===== config.mk =====
export PLATFORM = ihp-sg13g2
export DESIGN_NAME = password_check
export DESIGN_NICKNAME = d
export VERILOG_FILES = /design/src/rtl/password_check.sv
export SDC_FILE = /design/constraint.sdc
export NUM_CORES = 1
export LEC_CHECK = 0
export ABC_CLOCK_PERIOD_IN_PS = 2600
export BUFFER_PORTS_ARGS = -buffer_cell sg13g2_buf_2
export CAP_MARGIN = 20
export CORE_AREA = 18 18 81 84
export CTS_CLUSTER_DIAMETER = 50
export CTS_CLUSTER_SIZE = 8
export DETAILED_ROUTE_END_ITERATION = 16
export DIE_AREA = 0 0 99 102
export GPL_ROUTABILITY_DRIVEN = 0
export PLACE_DENSITY = 0.62
export REMOVE_ABC_BUFFERS = 1
export SLEW_MARGIN = 5
export SYNTH_ARGS = -nofsm -noshare
export SYNTH_HDL_FRONTEND = slang
export SYNTH_SLANG_ARGS = --single-unit

===== constraint.sdc =====
create_clock -name clk -period 2.6 [get_ports clk]
set_clock_uncertainty 0.1 [all_clocks]
set_input_delay 0.52 -clock clk [delete_from_list [all_inputs] [get_ports clk]]
set_output_delay 0.52 -clock clk [all_outputs]
set_load 0.02 [all_outputs]

===== src/rtl/password_check.sv =====
// Password comparator with timed unlock window and lockout alarm.
// One evaluation per confirm press; outputs are all registered.
module password_check #(
  parameter int MAX_ERR       = 3,
  parameter int UNLOCK_CYCLES = 8,
  parameter int LOCK_CYCLES   = 16
) (
  input  logic       clk,
  input  logic       rst,
  input  logic [5:0] ipw_6,
  input  logic [5:0] npw_6,
  input  logic       set_status,
  input  logic       confirm,
  output logic       unlock,
  output logic       alarm,
  output logic [1:0] err_cnt,
  output logic [1:0] chk_state
);

  localparam int TMAX = (UNLOCK_CYCLES > LOCK_CYCLES) ? UNLOCK_CYCLES : LOCK_CYCLES;
  localparam int TW   = $clog2(TMAX + 1);

  typedef enum logic [1:0] {
    IDLE  = 2'b00,
    OPEN  = 2'b01,
    ALARM = 2'b10,
    BAD   = 2'b11
  } state_t;

  state_t        state, state_d;
  logic [1:0]    err_d;
  logic [TW-1:0] tmr, tmr_d;
  logic          confirm_q;
  logic          press;
  logic [2:0]    err_inc;

  assign press   = confirm & ~confirm_q;
  assign err_inc = {1'b0, err_cnt} + 3'd1;

  // Timers load N-1 and leave on the edge that sees zero, giving exactly N cycles.
  always_comb begin
    state_d = state;
    err_d   = err_cnt;
    tmr_d   = tmr;
    case (state)
      IDLE: begin
        if (press && !set_status) begin
          if (ipw_6 == npw_6) begin
            state_d = OPEN;
            err_d   = 2'd0;
            tmr_d   = TW'(UNLOCK_CYCLES - 1);
          end else if (err_inc >= 3'(MAX_ERR)) begin
            state_d = ALARM;
            err_d   = 2'(MAX_ERR);
            tmr_d   = TW'(LOCK_CYCLES - 1);
          end else begin
            err_d = err_inc[1:0];
          end
        end
      end
      OPEN: begin
        // Frozen while the password is being changed.
        if (!set_status) begin
          if (tmr == '0) state_d = IDLE;
          else           tmr_d   = tmr - TW'(1);
        end
      end
      ALARM: begin
        if (tmr == '0) begin
          state_d = IDLE;
          err_d   = 2'd0;
        end else begin
          tmr_d = tmr - TW'(1);
        end
      end
      default: begin
        state_d = IDLE;
        err_d   = 2'd0;
        tmr_d   = '0;
      end
    endcase
  end

  // confirm_q resets high so a button held through reset is not a press.
  always_ff @(posedge clk or posedge rst) begin
    if (rst) begin
      state     <= IDLE;
      err_cnt   <= 2'd0;
      tmr       <= '0;
      confirm_q <= 1'b1;
      unlock    <= 1'b0;
      alarm     <= 1'b0;
      chk_state <= 2'b00;
    end else begin
      state     <= state_d;
      err_cnt   <= err_d;
      tmr       <= tmr_d;
      confirm_q <= confirm;
      unlock    <= (state_d == OPEN);
      alarm     <= (state_d == ALARM);
      chk_state <= state_d;
    end
  end

endmodule


===== ihp-sg13g2_excerpts/config.mk =====
# Excerpt of ihp-sg13g2/config.mk
# The design's config.mk overrides what is set with ?=.
export DONT_USE_CELLS += \
sg13g2_lgcp_1 \
sg13g2_sighold \
sg13g2_slgcp_1 \
sg13g2_dfrbp_2
export CORE_MARGIN ?= 17.5
export PLACE_DENSITY ?= 0.65
export MIN_ROUTING_LAYER    ?= Metal2
export MAX_ROUTING_LAYER    ?= Metal5

===== ihp-sg13g2_excerpts/tech.lef =====
# Excerpt of ihp-sg13g2/lef/sg13g2_tech.lef
LAYER Metal2
  TYPE ROUTING ;
  DIRECTION VERTICAL ;
  PITCH 0.48 ;
  WIDTH 0.20 ;
END Metal2
LAYER Metal3
  TYPE ROUTING ;
  DIRECTION HORIZONTAL ;
  PITCH 0.42 ;
  WIDTH 0.20 ;
END Metal3
LAYER Metal4
  TYPE ROUTING ;
  DIRECTION VERTICAL ;
  PITCH 0.48 ;
  WIDTH 0.20 ;
END Metal4
LAYER Metal5
  TYPE ROUTING ;
  DIRECTION HORIZONTAL ;
  PITCH 0.42 ;
  WIDTH 0.20 ;
END Metal5
# Excerpt of ihp-sg13g2/lef/sg13g2_stdcell.lef
SITE CoreSite
  CLASS CORE ;
  SIZE 0.48 BY 3.78 ;
END CoreSite

===== ihp-sg13g2_excerpts/setRC.tcl =====
# Excerpt of ihp-sg13g2/setRC.tcl
# Resistance in kohm and capacitance in pF, per um of wire. Final timing uses extracted values instead.
set_layer_rc -layer Metal2 -resistance 2.53519E-03 -capacitance 1.69121E-04
set_layer_rc -layer Metal3 -resistance 1.54329E-03 -capacitance 1.82832E-04
set_layer_rc -layer Metal4 -resistance 6.31424E-04 -capacitance 1.66454E-04
set_layer_rc -layer Metal5 -resistance 6.84051E-04 -capacitance 8.57431E-05
set_wire_rc -signal -resistance 2.07259E-03 -capacitance 1.73072E-04
set_wire_rc -clock -resistance 2.48603E-03 -capacitance 1.44812E-04

===== ihp-sg13g2_excerpts/cells.lib =====
/* Parts of the Liberty data used for synthesis and timing (excerpt, values as in the source). It
   holds, for a selection of cell families, the type with the most instances after synthesis (run
   1). It also covers part of the worst setup path after layout (run 1). Some of that path's arcs
   have their delay table, in full. Of an arc's conditions, only those that set its delay on the
   path are kept. Other cells, attributes and tables are omitted. */
/* ihp-sg13g2/lib/sg13g2_stdcell_typ_1p20V_25C.lib */
library (sg13g2_stdcell_typ_1p20V_25C) {
  delay_model : table_lookup;
  capacitive_load_unit (1,pf);
  leakage_power_unit : "1pW";
  time_unit : "1ns";
  voltage_unit : "1V";
  input_threshold_pct_fall : 50;
  input_threshold_pct_rise : 50;
  nom_temperature : 25;
  nom_voltage : 1.2;
  output_threshold_pct_fall : 50;
  output_threshold_pct_rise : 50;
  slew_lower_threshold_pct_fall : 20;
  slew_lower_threshold_pct_rise : 20;
  slew_upper_threshold_pct_fall : 80;
  slew_upper_threshold_pct_rise : 80;
  operating_conditions (sg13g2_stdcell_typ_1p20V_25C) {
    process : 1;
    temperature : 25;
    voltage : 1.2;
  }
  lu_table_template (TIMING_DELAY_7x7ds1) {
    variable_1 : input_net_transition;
    variable_2 : total_output_net_capacitance;
  }
  cell (sg13g2_a221oi_1) {
    area : 14.5152;
    pin (Y) {
      direction : "output";
      function : "!((A1*A2)+(B1*B2)+C1)";
      timing () {
        related_pin : "A2";
        timing_sense : negative_unate;
        timing_type : combinational;
        when : "(A1 * B1 * !B2 * !C1)";
        cell_rise (TIMING_DELAY_7x7ds1) {
          index_1 ("0.0186, 0.0966, 0.174, 0.3294, 0.6408, 1.263, 2.5074");
          index_2 ("0.001, 0.0234, 0.039, 0.0648, 0.108, 0.18, 0.3");
          values ( \
            "0.118621, 0.318279, 0.455509, 0.682144, 1.06126, 1.69295, 2.74547", \
            "0.148888, 0.349803, 0.48724, 0.714417, 1.09371, 1.72585, 2.77782", \
            "0.16945, 0.373222, 0.510878, 0.738071, 1.11769, 1.74922, 2.80309", \
            "0.200227, 0.415539, 0.554807, 0.782205, 1.16219, 1.79458, 2.84683", \
            "0.241427, 0.486626, 0.633852, 0.867223, 1.24912, 1.88153, 2.93511", \
            "0.2868, 0.592015, 0.759565, 1.01333, 1.41199, 2.05194, 3.10514", \
            "0.339234, 0.742133, 0.949066, 1.24206, 1.68704, 2.36914, 3.44898" \
          );
        }
      }
    }
    pin (A1) {
      direction : "input";
      capacitance : 0.00296655;
    }
    pin (A2) {
      direction : "input";
      capacitance : 0.00300247;
    }
    pin (B1) {
      direction : "input";
      capacitance : 0.00292453;
    }
    pin (B2) {
      direction : "input";
      capacitance : 0.00302059;
    }
    pin (C1) {
      direction : "input";
      capacitance : 0.0028559;
    }
  }
  cell (sg13g2_buf_2) {
    area : 9.072;
    pin (X) {
      direction : "output";
      function : "A";
      timing () {
        related_pin : "A";
        timing_sense : positive_unate;
        timing_type : combinational;
        cell_fall (TIMING_DELAY_7x7ds1) {
          index_1 ("0.0186, 0.0966, 0.174, 0.3294, 0.6408, 1.263, 2.5074");
          index_2 ("0.001, 0.0468, 0.078, 0.1296, 0.216, 0.36, 0.6");
          values ( \
            "0.0610477, 0.122568, 0.157706, 0.215185, 0.311077, 0.470558, 0.736255", \
            "0.0973287, 0.160149, 0.195372, 0.252816, 0.348678, 0.508213, 0.773823", \
            "0.121182, 0.185907, 0.221283, 0.278717, 0.374545, 0.533945, 0.799671", \
            "0.154834, 0.224317, 0.259635, 0.317004, 0.4127, 0.572011, 0.837483", \
            "0.200369, 0.278554, 0.314848, 0.371552, 0.466412, 0.625818, 0.890958", \
            "0.25536, 0.348347, 0.386094, 0.442896, 0.537948, 0.696205, 0.961124", \
            "0.323575, 0.436744, 0.478766, 0.539276, 0.635419, 0.794093, 1.05872" \
          );
        }
      }
    }
    pin (A) {
      direction : "input";
      capacitance : 0.00261926;
    }
  }
  cell (sg13g2_dfrbpq_1) {
    area : 48.9888;
    cell_leakage_power : 510.516;
    pin (Q) {
      direction : "output";
      function : "IQ";
    }
    pin (CLK) {
      direction : "input";
      capacitance : 0.00276968;
    }
    pin (D) {
      direction : "input";
      capacitance : 0.00141962;
    }
    pin (RESET_B) {
      direction : "input";
      capacitance : 0.00508666;
    }
    ff (IQ,IQN) {
      clear : "RESET_B'";
      clocked_on : "CLK";
      next_state : "D";
    }
  }
  cell (sg13g2_nand2_1) {
    area : 7.2576;
    cell_leakage_power : 81.2456;
    pin (Y) {
      direction : "output";
      function : "!(A*B)";
    }
    pin (A) {
      direction : "input";
      capacitance : 0.00288593;
    }
    pin (B) {
      direction : "input";
      capacitance : 0.00297812;
    }
  }
  cell (sg13g2_o21ai_1) {
    area : 9.072;
    cell_leakage_power : 126.64;
    pin (Y) {
      direction : "output";
      function : "!((A1+A2)*B1)";
    }
    pin (A1) {
      direction : "input";
      capacitance : 0.00337155;
    }
    pin (A2) {
      direction : "input";
      capacitance : 0.0033406;
    }
    pin (B1) {
      direction : "input";
      capacitance : 0.00320963;
    }
  }
  cell (sg13g2_xor2_1) {
    area : 14.5152;
    pin (X) {
      direction : "output";
      function : "(A^B)";
      timing () {
        related_pin : "A";
        timing_sense : positive_unate;
        timing_type : combinational;
        when : "!B";
        cell_fall (TIMING_DELAY_7x7ds1) {
          index_1 ("0.0186, 0.0966, 0.174, 0.3294, 0.6408, 1.263, 2.5074");
          index_2 ("0.001, 0.0234, 0.039, 0.0648, 0.108, 0.18, 0.3");
          values ( \
            "0.0876569, 0.14919, 0.184604, 0.242274, 0.338195, 0.498148, 0.764441", \
            "0.116582, 0.179129, 0.214719, 0.272396, 0.368409, 0.528318, 0.794548", \
            "0.136023, 0.200303, 0.236138, 0.293985, 0.390034, 0.549977, 0.81617", \
            "0.163493, 0.231387, 0.267732, 0.325972, 0.422253, 0.582286, 0.848592", \
            "0.200369, 0.275194, 0.312101, 0.370525, 0.467085, 0.627113, 0.893646", \
            "0.24492, 0.331652, 0.371307, 0.431074, 0.527331, 0.686868, 0.953072", \
            "0.297372, 0.403567, 0.447461, 0.510673, 0.610219, 0.771022, 1.03849" \
          );
        }
      }
    }
    pin (A) {
      direction : "input";
      capacitance : 0.00574527;
    }
    pin (B) {
      direction : "input";
      capacitance : 0.00513561;
    }
  }
}

Word-level counts from Yosys, hierarchy flattened
Index checks and enable logic that the tools add are counted.

word-level totals
  input port bits = 16
  logic and storage cells = 44
  bits in registers = 12

cells by class
  reduce and logical (&&, ||, !) cells = 6
  bitwise logic cells = 3
  magnitude comparators = 1
  muxes and demuxes = 17
  $add $sub $neg = 2
  equality and inequality tests = 9

operators by type and width
  kind                                                                   number
  5-bit two-way mux                                                      5
  2-bit two-way mux                                                      9
  5-bit case mux with 3 select lines                                     1
  2-bit case mux with 3 select lines                                     2
  6-bit equality test                                                    1
  2-bit inequality test, second input constant                           3
  3-bit AND reduction                                                    2
  5-bit logical NOT                                                      1
  5-bit by 1-bit subtractor with 5-bit output, second input constant     1
  2-bit by 1-bit equality test with 1-bit output, second input constant  2
  2-bit equality test, second input constant                             2
  2-bit by 1-bit adder with 3-bit output, second input constant          1
  3-bit by 2-bit >= comparator with 1-bit output, second input constant  1
  3-bit inequality test, second input constant                           1
  2-bit logical NOT                                                      1
  1-bit NOT                                                              2
  1-bit bitwise AND                                                      1
  1-bit logical AND                                                      1
  1-bit logical NOT                                                      1

Logic depth before layout (Yosys ltp)
Gate-level depths: netlist (run 1).

  depth after elaboration = 7
  mapped depth = 6
  gate-level depth less buffers = 5

Worst setup path before layout (run 1)
No wires, ideal clock.

  path kind = input-to-reg
  start = input port ipw_6[5]
  end = register tmr[2]
  data required time = 2.362 ns
  arrival = 1.242 ns
  stages on the path = 5
  slack = 1.120 ns
  path through = xor2_1 nor4_2 nand3_1 a21o_1 a221oi_1

between the ends
  longest elaborated chain between the ends = 4
  elaborated cells between the ends (all ways) = 6
  those cells by class = eq/ne: 2; mux: 3; reduce/logical: 1

RTL lines
  item                                RTL line  text
  start: declaration                  10        input logic [5:0] ipw_6,
  6-bit equality test *               48        if (ipw_6 == npw_6) begin
  5-bit two-way mux                   48
  5-bit two-way mux                   47        if (press && !set_status) begin
  5-bit case mux with 3 select lines  45        case (state)
  end signal: assignment              97        tmr <= tmr_d;
  end: declaration                    32        logic [TW-1:0] tmr, tmr_d;

Mark *: on every way between the ends. The rest lies on a longest branch, timed or not. The select of a mux whose other input is x is not followed.
A chain may end at the register's enable or synchronous reset.

Final worst setup path (run 1)
Same ends and word-level chain as after synthesis.

The excerpt's cells in the synthesized netlist (run 1)
cells by type
  cell              number  area of all instances (um^2)
  dfrbpq_1          10      489.9
  o21ai_1           9       81.6
  nand2_1           9       65.3
  xor2_1            5       72.6
  a221oi_1          3       43.5
  buf_2             1       9.1
  other types (20)  45      437.2
  all cells         82      1199.3

Worst setup path after layout (run 1), arc by arc
Extracted parasitics: loads include the wires, and delays are computed at the effective capacitance, not at the whole load.

start of the path
  path kind = input-to-reg
  arrival at the input port = 0.5200 ns

arcs
  cell      timing arc  transitions   input wire delay (ns)  slew at the input (ns)  fanout  load (pF)  arc delay (ns)
  buf_2     A to X      fall to fall  0.0000                 0.0001                  1       0.0074     0.0610
  xor2_1    A to X      fall to fall  0.0001                 0.0238                  1       0.0062     0.1040
  nor4_2    A to Y      fall to rise  0.0000                 0.0553                  1       0.0041     0.1420
  nand3_1   C to Y      rise to fall  0.0000                 0.0994                  6       0.0238     0.2268
  a21o_1    A1 to X     fall to fall  0.0003                 0.2122                  4       0.0208     0.2081
  a221oi_1  A2 to Y     fall to rise  0.0003                 0.0824                  1       0.0024     0.1564

end of the path
  arrival = 1.4190 ns
  data required time = 2.5214 ns
  slack = 1.1024 ns

==> metrics.yaml, run 1 <==
run_status:
  status: "complete, no violations"
floorplanning:
  fp.dieArea_um2: 10100
  coreArea_um2: 4010
  start_util: 0.2991
  n_tap_cell: 0
  chipHeight_um: 102
  rows: 17
  dieWidth_um: 99
  ios: 22
drt:
  drt_iter0_drc: 96
  detail-route-antenna-nets: 0
  viasPerCell: 6.095
  vias: 640
  wl_per_cell_um: 22.26
  dr.pass1.iters: 4
  drcViolationCount: 0
  routed_wl_mm: 2.337
synthesis:
  synth_warnings: 1
  netlist_area_um2: 1199
  syn_avg_cell_area_um2: 14.63
  ys_ff_latch: 10
  synth_area_leaders: "dfrbpq_1, o21ai_1, xor2_1"
  yosysTopAreaCell: "dfrbpq_1"
  synthCells: 82
  ys.flop_type: "dfrbpq_1"
  synth_cell_types: 26
  seq_area_frac_synth: 0.4085
  synth_top_area_frac: 0.4085
timing:
  period_minus_slack_ns: 1.498
  hold_violations: 0
  grt_setup_unrepaired: "false"
  worst_slew_pin_slew_ns: 0.2564
  drv_fanout: 0
  max_freq_mhz: 667.7
  slew_headroom: 0.8977
  finalSetupViolCount: 0
  fin_crit_sh: 0.5760
  fin_tns_setup_ns: 0
  drv_slew: 0
clocking:
  htree_levels: 1
  cts_buffers: 3
  hold_buffers: 0
  cts_sinks: 10
  cts_tree: "built"
  post_cts_resized: 0
  root_buffer: "buf_2"
  postCtsSetupBuffers: 0
  clock_path_buffers: 2
  path_clk_slew_ns: 0.06
  insertion_delay_ns: 0.16
final_layout:
  layout_commonest_cell: "buf_2"
  utilization: 0.3511
  fill_cells: 276
  drive_gt1_frac: 0.2476
  layout_common_cells: "buf_2, dfrbpq_1, nand2_1, o21ai_1, inv_1"
  diodes: 0
  nets: 123
  syn_to_final_growth_pct: 17.40
worst_setup_path:
  worstPathRequired_ns: 2.52
  critical_path.max_stage_delay_ns: 0.23
  path_cells: "buf_2 -> xor2_1 -> nor4_2 -> nand3_1 -> a21o_1 -> a221oi_1"
  critPathCaptureType: "register"
  crit_buf_inv: 1
  worstPathArrival_ns: 1.42
  crit_path_top_delay_cell: "nand3_1"
  cp_max_fo: 6
  cp-start-kind: "primary input"
  crit_family: "simple AND/OR/NAND/NOR gates"
  crit_type: "primary input to register"
grt:
  gr-max-usage-layer: "Metal2"
  grt_pass1_wl_mm: 3.888
  metal4_usage: 0
  antenna_found_initial: 0
  overflow: 0
  grt_max_degree: 9
  grt_use_metal2: 0.08228
  grtUsagemetal3: 0.06057
  grt_pass1_vias: 621
  grt_usage: 0.03525
power_and_ir_drop:
  totalPowerFinal_uw: 612.2
  p_int_uw: 405.0
  worst_ir_drop_vdd_mv: 2.802
  cellPowerDensity_nw_per_um2: 434.8
  swShare: 0.3382
  cellLeakagePower_uw: 0.1656
  clockPowerShare: 0.091
  pwr-share-comb: 0.380
  pwr-share-seq: 0.529
  p_sw_uw: 207.1
placed_design:
  portBuffers: 21
  place_hpwl_mm: 1.926
worst_hold_path:
  min_path_type: "register to register"
job:
  maxCapViolCount: 0
==> kinds of logic after synthesis <==
logic type      after synthesis  share of synthesized area
buf+inv                      10                    0.05295
mux                           1                    0.01513
flops                        10                     0.4085
xor+xnor                      7                    0.08472
compound gates               20                     0.1755
simple gates                 34                     0.2632
==> stage by stage <==
stage	worst slack, ns	instance area [um2]	hold slack (ns)	cells
finish	1.102	1408	0.1865	105
CTS	1.111	1408	0.1868	105
floorplan	1.120	1168	0.1577	78
detailed placement	0.9430	1381	0.1692	102
global placement	0.9838	1381	0.1678	102
global route	1.027	1408	0.2023	105
==> synth_stat cells, types with 2 or more instances <==
cell / count
nand2b_1: 2
a221oi_1: 3
nor2b_1: 2
xnor2_1: 2
inv_1: 6
nor2_1: 5
dfrbpq_1: 10
nor3_1: 2
a21oi_1: 4
xor2_1: 5
or2_1: 3
nand2_1: 9
buf_1: 3
nand3_1: 4
a21o_1: 3
o21ai_1: 9
==> area by class of cell <==
cell class                 instances  area (um2)  area share
clock buffer                       3       27.22     0.01933
inverter                           6       32.66     0.02320
multi-input combinational         62       645.9      0.4588
sequential                        10       489.9      0.3479
timing repair buffer              24       212.3      0.1508
==> power groups by stage <==
| stage | Combinational [uW] | Sequential [uW] | Clock (uW) |
|---|---|---|---|
| final | 233 | 324 | 55.6 |
| after global routing | 261 | 331 | 63.8 |
| after CTS | 231 | 324 | 56.6 |
| after detailed placement | 229 | 328 | 0 |
| after global placement | 231 | 327 | 0 |
| after floorplan | 141 | 341 | 0 |
==> sequential cells by signal, summed over array words and instances, names as in the netlist <==
| name | cells |
|---|---|
| unlock | 1 |
| err_cnt | 2 |
| confirm_q | 1 |
| tmr | 5 |
| alarm | 1 |
==> layer usage <==
layer	share of wire	wire [um]	up-vias
Metal1	-	-	334
Metal5	0	0	-
Metal3	0.49	1156	14
Metal2	0.49	1140	292
Metal4	0.017	40	0
==> path summary, 6_finish.rpt <==
kind / cells past startpoint / end / from / slack, ns
worst max register to register: 6 / tmr[2] / unlock / 1.22
worst min register to register: 1 / tmr[4] / tmr[4] / 0.19
worst max-delay path: 6 / tmr[2] / ipw_6[5] / 1.10
max in group asynchronous: 3 / tmr[2] / rst / 1.61
min in group asynchronous: 2 / tmr[4] / rst / 0.51
worst min-delay path: 1 / tmr[4] / tmr[4] / 0.19
(Power assumes the default switching activity.)
==> run 2, diff against run 1 <==
- ABC_CLOCK_PERIOD_IN_PS: 2600 -> 1400
- clock period: 2.6 -> 1.4 ns (I/O delays scaled with it)
==> metrics.yaml, run 2 (synthesis results as in run 1) <==
timing:
  worst_slew_pin_slew_ns: 0.2304
  hold_violations: 0
  period_minus_slack_ns: 1.218
  grt_setup_unrepaired: "false"
  slew_headroom: 0.9081
  fin_tns_setup_ns: 0
  finalSetupViolCount: 0
  layout_setup_ws_ns: 0.1824
  max_freq_mhz: 821.3
  drv_fanout: 0
  fin_crit_sh: 0.8697
  drv_slew: 0
floorplanning:
  chipHeight_um: 102
  dieWidth_um: 99
  coreArea_um2: 4010
  rows: 17
  ios: 22
  start_util: 0.2991
  n_tap_cell: 0
  fp.dieArea_um2: 10100
final_layout:
  diodes: 0
  reg_top3: "tmr: 5 flops, err_cnt: 2 flops"
  layout_common_cells: "buf_2, dfrbpq_1, nand2_1, o21ai_1, inv_1"
  top_register: "tmr"
  drive_gt1_frac: 0.2430
  utilization: 0.3548
  nets: 125
  syn_to_final_growth_pct: 18.61
  layout_commonest_cell: "buf_2"
  largest_reg_flops: 5
power_and_ir_drop:
  pwr-share-comb: 0.388
  swShare: 0.3441
  cellPowerDensity_nw_per_um2: 809.6
  worst_ir_drop_vdd_mv: 4.867
  clockPowerShare: 0.086
  pwr-share-seq: 0.525
  totalPowerFinal_uw: 1152
  cellLeakagePower_uw: 0.1666
  p_int_uw: 755.2
  p_sw_uw: 396.3
clocking:
  cts_buffers: 3
  insertion_delay_ns: 0.16
  htree_levels: 1
  root_buffer: "buf_2"
  cts_sinks: 10
  cts_tree: "built"
  clock_path_buffers: 2
  path_clk_slew_ns: 0.06
  postCtsSetupBuffers: 0
  post_cts_resized: 0
  hold_buffers: 0
drt:
  drcViolationCount: 0
  routed_wl_mm: 2.552
  wl_metal4_um: 75
  wl_metal3_mm: 1.231
  dr.pass1.iters: 4
  route.layer.metal2.wl_mm: 1.246
  wl_per_cell_um: 23.85
  detail-route-antenna-nets: 0
  vias: 664
  viasPerCell: 6.206
  drt_iter0_drc: 55
worst_hold_path:
  worstHoldStart: "confirm"
  min_to: "confirm_q"
  min_path_type: "primary input to register"
  hold_depth: 2
worst_setup_path:
  startpoint: "unlock"
  cp-start-kind: "register"
  reg2reg_to: "tmr[2]"
  crit_path_frequent_cell: "a221oi_1"
  r2r-start: "unlock"
  r2r_setup_slack_ns: 0.18
  cp_max_fo: 8
  worstPathArrival_ns: 1.14
  crit_path_top_delay_cell: "dfrbpq_1"
  crit_type: "register to register"
  critical_path.max_stage_delay_ns: 0.25
  path_cells: "or2_1 -> nor2_1 -> a221oi_1 -> a21o_1 -> a221oi_1"
  r2r_cells: 5
  critPathCaptureType: "register"
  worstPathRequired_ns: 1.32
run_status:
  status: "complete, no violations"
placed_design:
  portBuffers: 21
  place_hpwl_mm: 2.039
  post-place-ws_ns: 0.1024
grt:
  antenna_found_initial: 0
  grt_pass1_wl_mm: 4.334
  overflow: 0
  grt_usage: 0.03849
  grt_max_degree: 9
  grt_pass1_vias: 685
job:
  maxCapViolCount: 0
[run 2: changes by cell type in the layout (fill, tap and decap cells not counted)]
cell / before / now
buf_1: 3 / 5
[run 2: how the worst max path moves through the flow]
stage / to / cells after the start
final: tmr[2] / 5
after global routing: tmr[2] / 5
after CTS: tmr[2] / 5
after detailed placement: tmr[2] / 6
after global placement: tmr[3] / 6
after floorplan: tmr[2] / 5
[run 2: final cells by class]
class | count | area (um2)
flip-flops and latches | 10 | 489.9
repair buffers | 26 | 226.8
fillers | 269 | 2587
multi-input cells | 62 | 645.9
clock buffers | 3 | 27.22
inverters | 6 | 32.66
[run 2: metal layers]
layer | up-vias | GRT usage | part of all wire
Metal1 | 341 | - | -
Metal2 | 301 | 0.09685 | 0.49
Metal3 | 22 | 0.06057 | 0.48
Metal4 | 0 | 0 | 0.029
Metal5 | - | 0 | 0
[run 2: metrics by stage]
step | hold WS (ns) | cells | area [um2]
6_report | 0.1264 | 107 | 1422
5_1_grt | 0.1133 | 107 | 1422
4_1_cts | 0.1247 | 107 | 1422
3_5_place_dp | 0.1723 | 104 | 1395
3_3_place_gp | 0.1770 | 104 | 1395
2_1_floorplan | 0.1577 | 78 | 1168
[run 2: critical path, delay by kind of cell, from the launching register on]
family | cells | cell delay, ns
AOI/OAI and AO/OA | 3 | 0.45
DFF | 1 | 0.25
and+or+nand+nor | 2 | 0.28
[run 2: power groups by stage]
stage	combinational (uW)	sequential, uW	clock (uW)
after floorplan	262	634	0
after global placement	434	608	0
after detailed placement	437	612	0
after CTS	447	606	101
after global routing	515	618	116
final	447	605	99.3
==> run 3, diff against run 2 <==
- CORE_AREA: 18 18 81 84 -> default
- CORE_UTILIZATION: default -> 25
- DIE_AREA: 0 0 99 102 -> default
- PLACE_DENSITY: 0.62 -> 0.54
==> metrics.yaml, run 3 (synthesis results as in run 1) <==
floorplanning:
  dieWidth_um: 104.3
  rows: 17
  chipHeight_um: 104.3
  coreArea_um2: 4411
  start_util: 0.2719
  ios: 22
  n_tap_cell: 0
  fp.dieArea_um2: 10870
timing:
  layout_setup_ws_ns: 0.1389
  grt_setup_unrepaired: "false"
  hold_violations: 0
  fin_tns_setup_ns: 0
  max_freq_mhz: 792.9
  worst_slew_pin_slew_ns: 0.2136
  slew_headroom: 0.9148
  drv_slew: 0
  finalSetupViolCount: 0
  period_minus_slack_ns: 1.261
  hold_slack_ns: 0.1278
  fin_crit_sh: 0.9008
  drv_fanout: 0
worst_setup_path:
  crit_type: "register to register"
  cp-start-kind: "register"
  crit_path_frequent_cell: "a221oi_1"
  crit_buf_inv: 0
  path_cells: "nor3_2 -> nand2_1 -> a221oi_1 -> a21o_1 -> a221oi_1"
  crit_family: "compound AO/OA/AOI/OAI gates"
  worstPathRequired_ns: 1.33
  critPathCaptureType: "register"
  cp_max_fo: 5
  worstPathArrival_ns: 1.20
  critical_path.max_stage_delay_ns: 0.23
  r2r_cells: 5
  cp.depth: 5
  crit_path_top_delay_cell: "dfrbpq_1"
clocking:
  post_cts_resized: 0
  cts_tree: "built"
  insertion_delay_ns: 0.16
  cts_sinks: 10
  htree_levels: 1
  path_clk_slew_ns: 0.06
  hold_buffers: 0
  cts_buffers: 3
  root_buffer: "buf_2"
  clock_path_buffers: 2
  postCtsSetupBuffers: 0
drt:
  wl_metal3_mm: 1.237
  routed_wl_mm: 2.513
  dr.pass1.iters: 3
  drt_iter0_drc: 35
  wl_per_cell_um: 23.49
  route.layer.metal2.wl_mm: 1.223
  viasPerCell: 5.981
  wl_metal4_um: 51
  vias: 640
  drcViolationCount: 0
  detail-route-antenna-nets: 0
final_layout:
  layout_commonest_cell: "buf_2"
  nets: 125
  finalNonFillerCells: 107
  top_register: "tmr"
  drive_gt1_frac: 0.2430
  diodes: 0
  syn_to_final_growth_pct: 18.61
  reg_top3: "tmr: 5 flops, err_cnt: 2 flops"
  largest_reg_flops: 5
  layout_common_cells: "buf_2, dfrbpq_1, nand2_1, o21ai_1, inv_1"
grt:
  grt_max_degree: 9
  grt_pass1_wl_mm: 4.082
  grt_usage: 0.03439
  antenna_found_initial: 0
  overflow: 0
  grt_pass1_vias: 656
placed_design:
  placed_cells: 104
  place_hpwl_mm: 2.076
  portBuffers: 21
  post-place-ws_ns: 0.07113
job:
  maxCapViolCount: 0
worst_hold_path:
  hold_depth: 2
  min_path_type: "primary input to register"
run_status:
  status: "complete, no violations"
power_and_ir_drop:
  worst_ir_drop_vdd_mv: 5.917
  cellPowerDensity_nw_per_um2: 801.5
  cellLeakagePower_uw: 0.1904
run 3: cell counts in the layout (fill, tap and decap cells not counted):
No cell type changed its count.
run 3: report_power, final:
group	internal, uW	switching [uW]
sequential	525	81.6
clock	42.7	59.0
combinational	185	247
run 3: path summary, 6_finish.rpt:
path | startpoint | endpoint | slack (ns)
worst max-delay path | tmr[0] | tmr[2] | 0.14
worst min-delay path | confirm | confirm_q | 0.13
worst max register to register | tmr[0] | tmr[2] | 0.14
worst min register to register | tmr[4] | tmr[4] | 0.20
max in group asynchronous | rst | err_cnt[0] | 0.65
min in group asynchronous | rst | confirm_q | 0.34
run 3: worst reg2reg max path, stage by stage, from the launching register on:
cell      delay, ns
dfrbpq_1       0.23
nor3_2         0.18
nand2_1        0.12
a221oi_1       0.22
a21o_1         0.18
a221oi_1       0.10
run 3: routing by layer:
metal / share of wire / track usage / vias to the layer above
Metal5: 0 / 0 / -
Metal2: 0.49 / 0.08113 / 286
Metal1: - / - / 342
Metal3: 0.49 / 0.05831 / 12
Metal4: 0.020 / 0.0008965 / 0
run 3: area by class of cell:
class	count	area [um2]
sequential	10	489.9
clock buffer	3	27.22
inverter	6	32.66
fill	304	2988
multi-input combinational	62	645.9
timing repair buffer	26	226.8
run 3: metrics by stage:
stage | cell area (um2) | util | power (uW)
2_1_floorplan | 1168 | - | 895.8
3_3_place_gp | 1395 | 0.3163 | 1044
3_5_place_dp | 1395 | 0.3163 | 1046
4_1_cts | 1422 | 0.3225 | 1147
5_1_grt | 1422 | 0.3225 | 1221
6_report | 1422 | 0.3225 | 1140
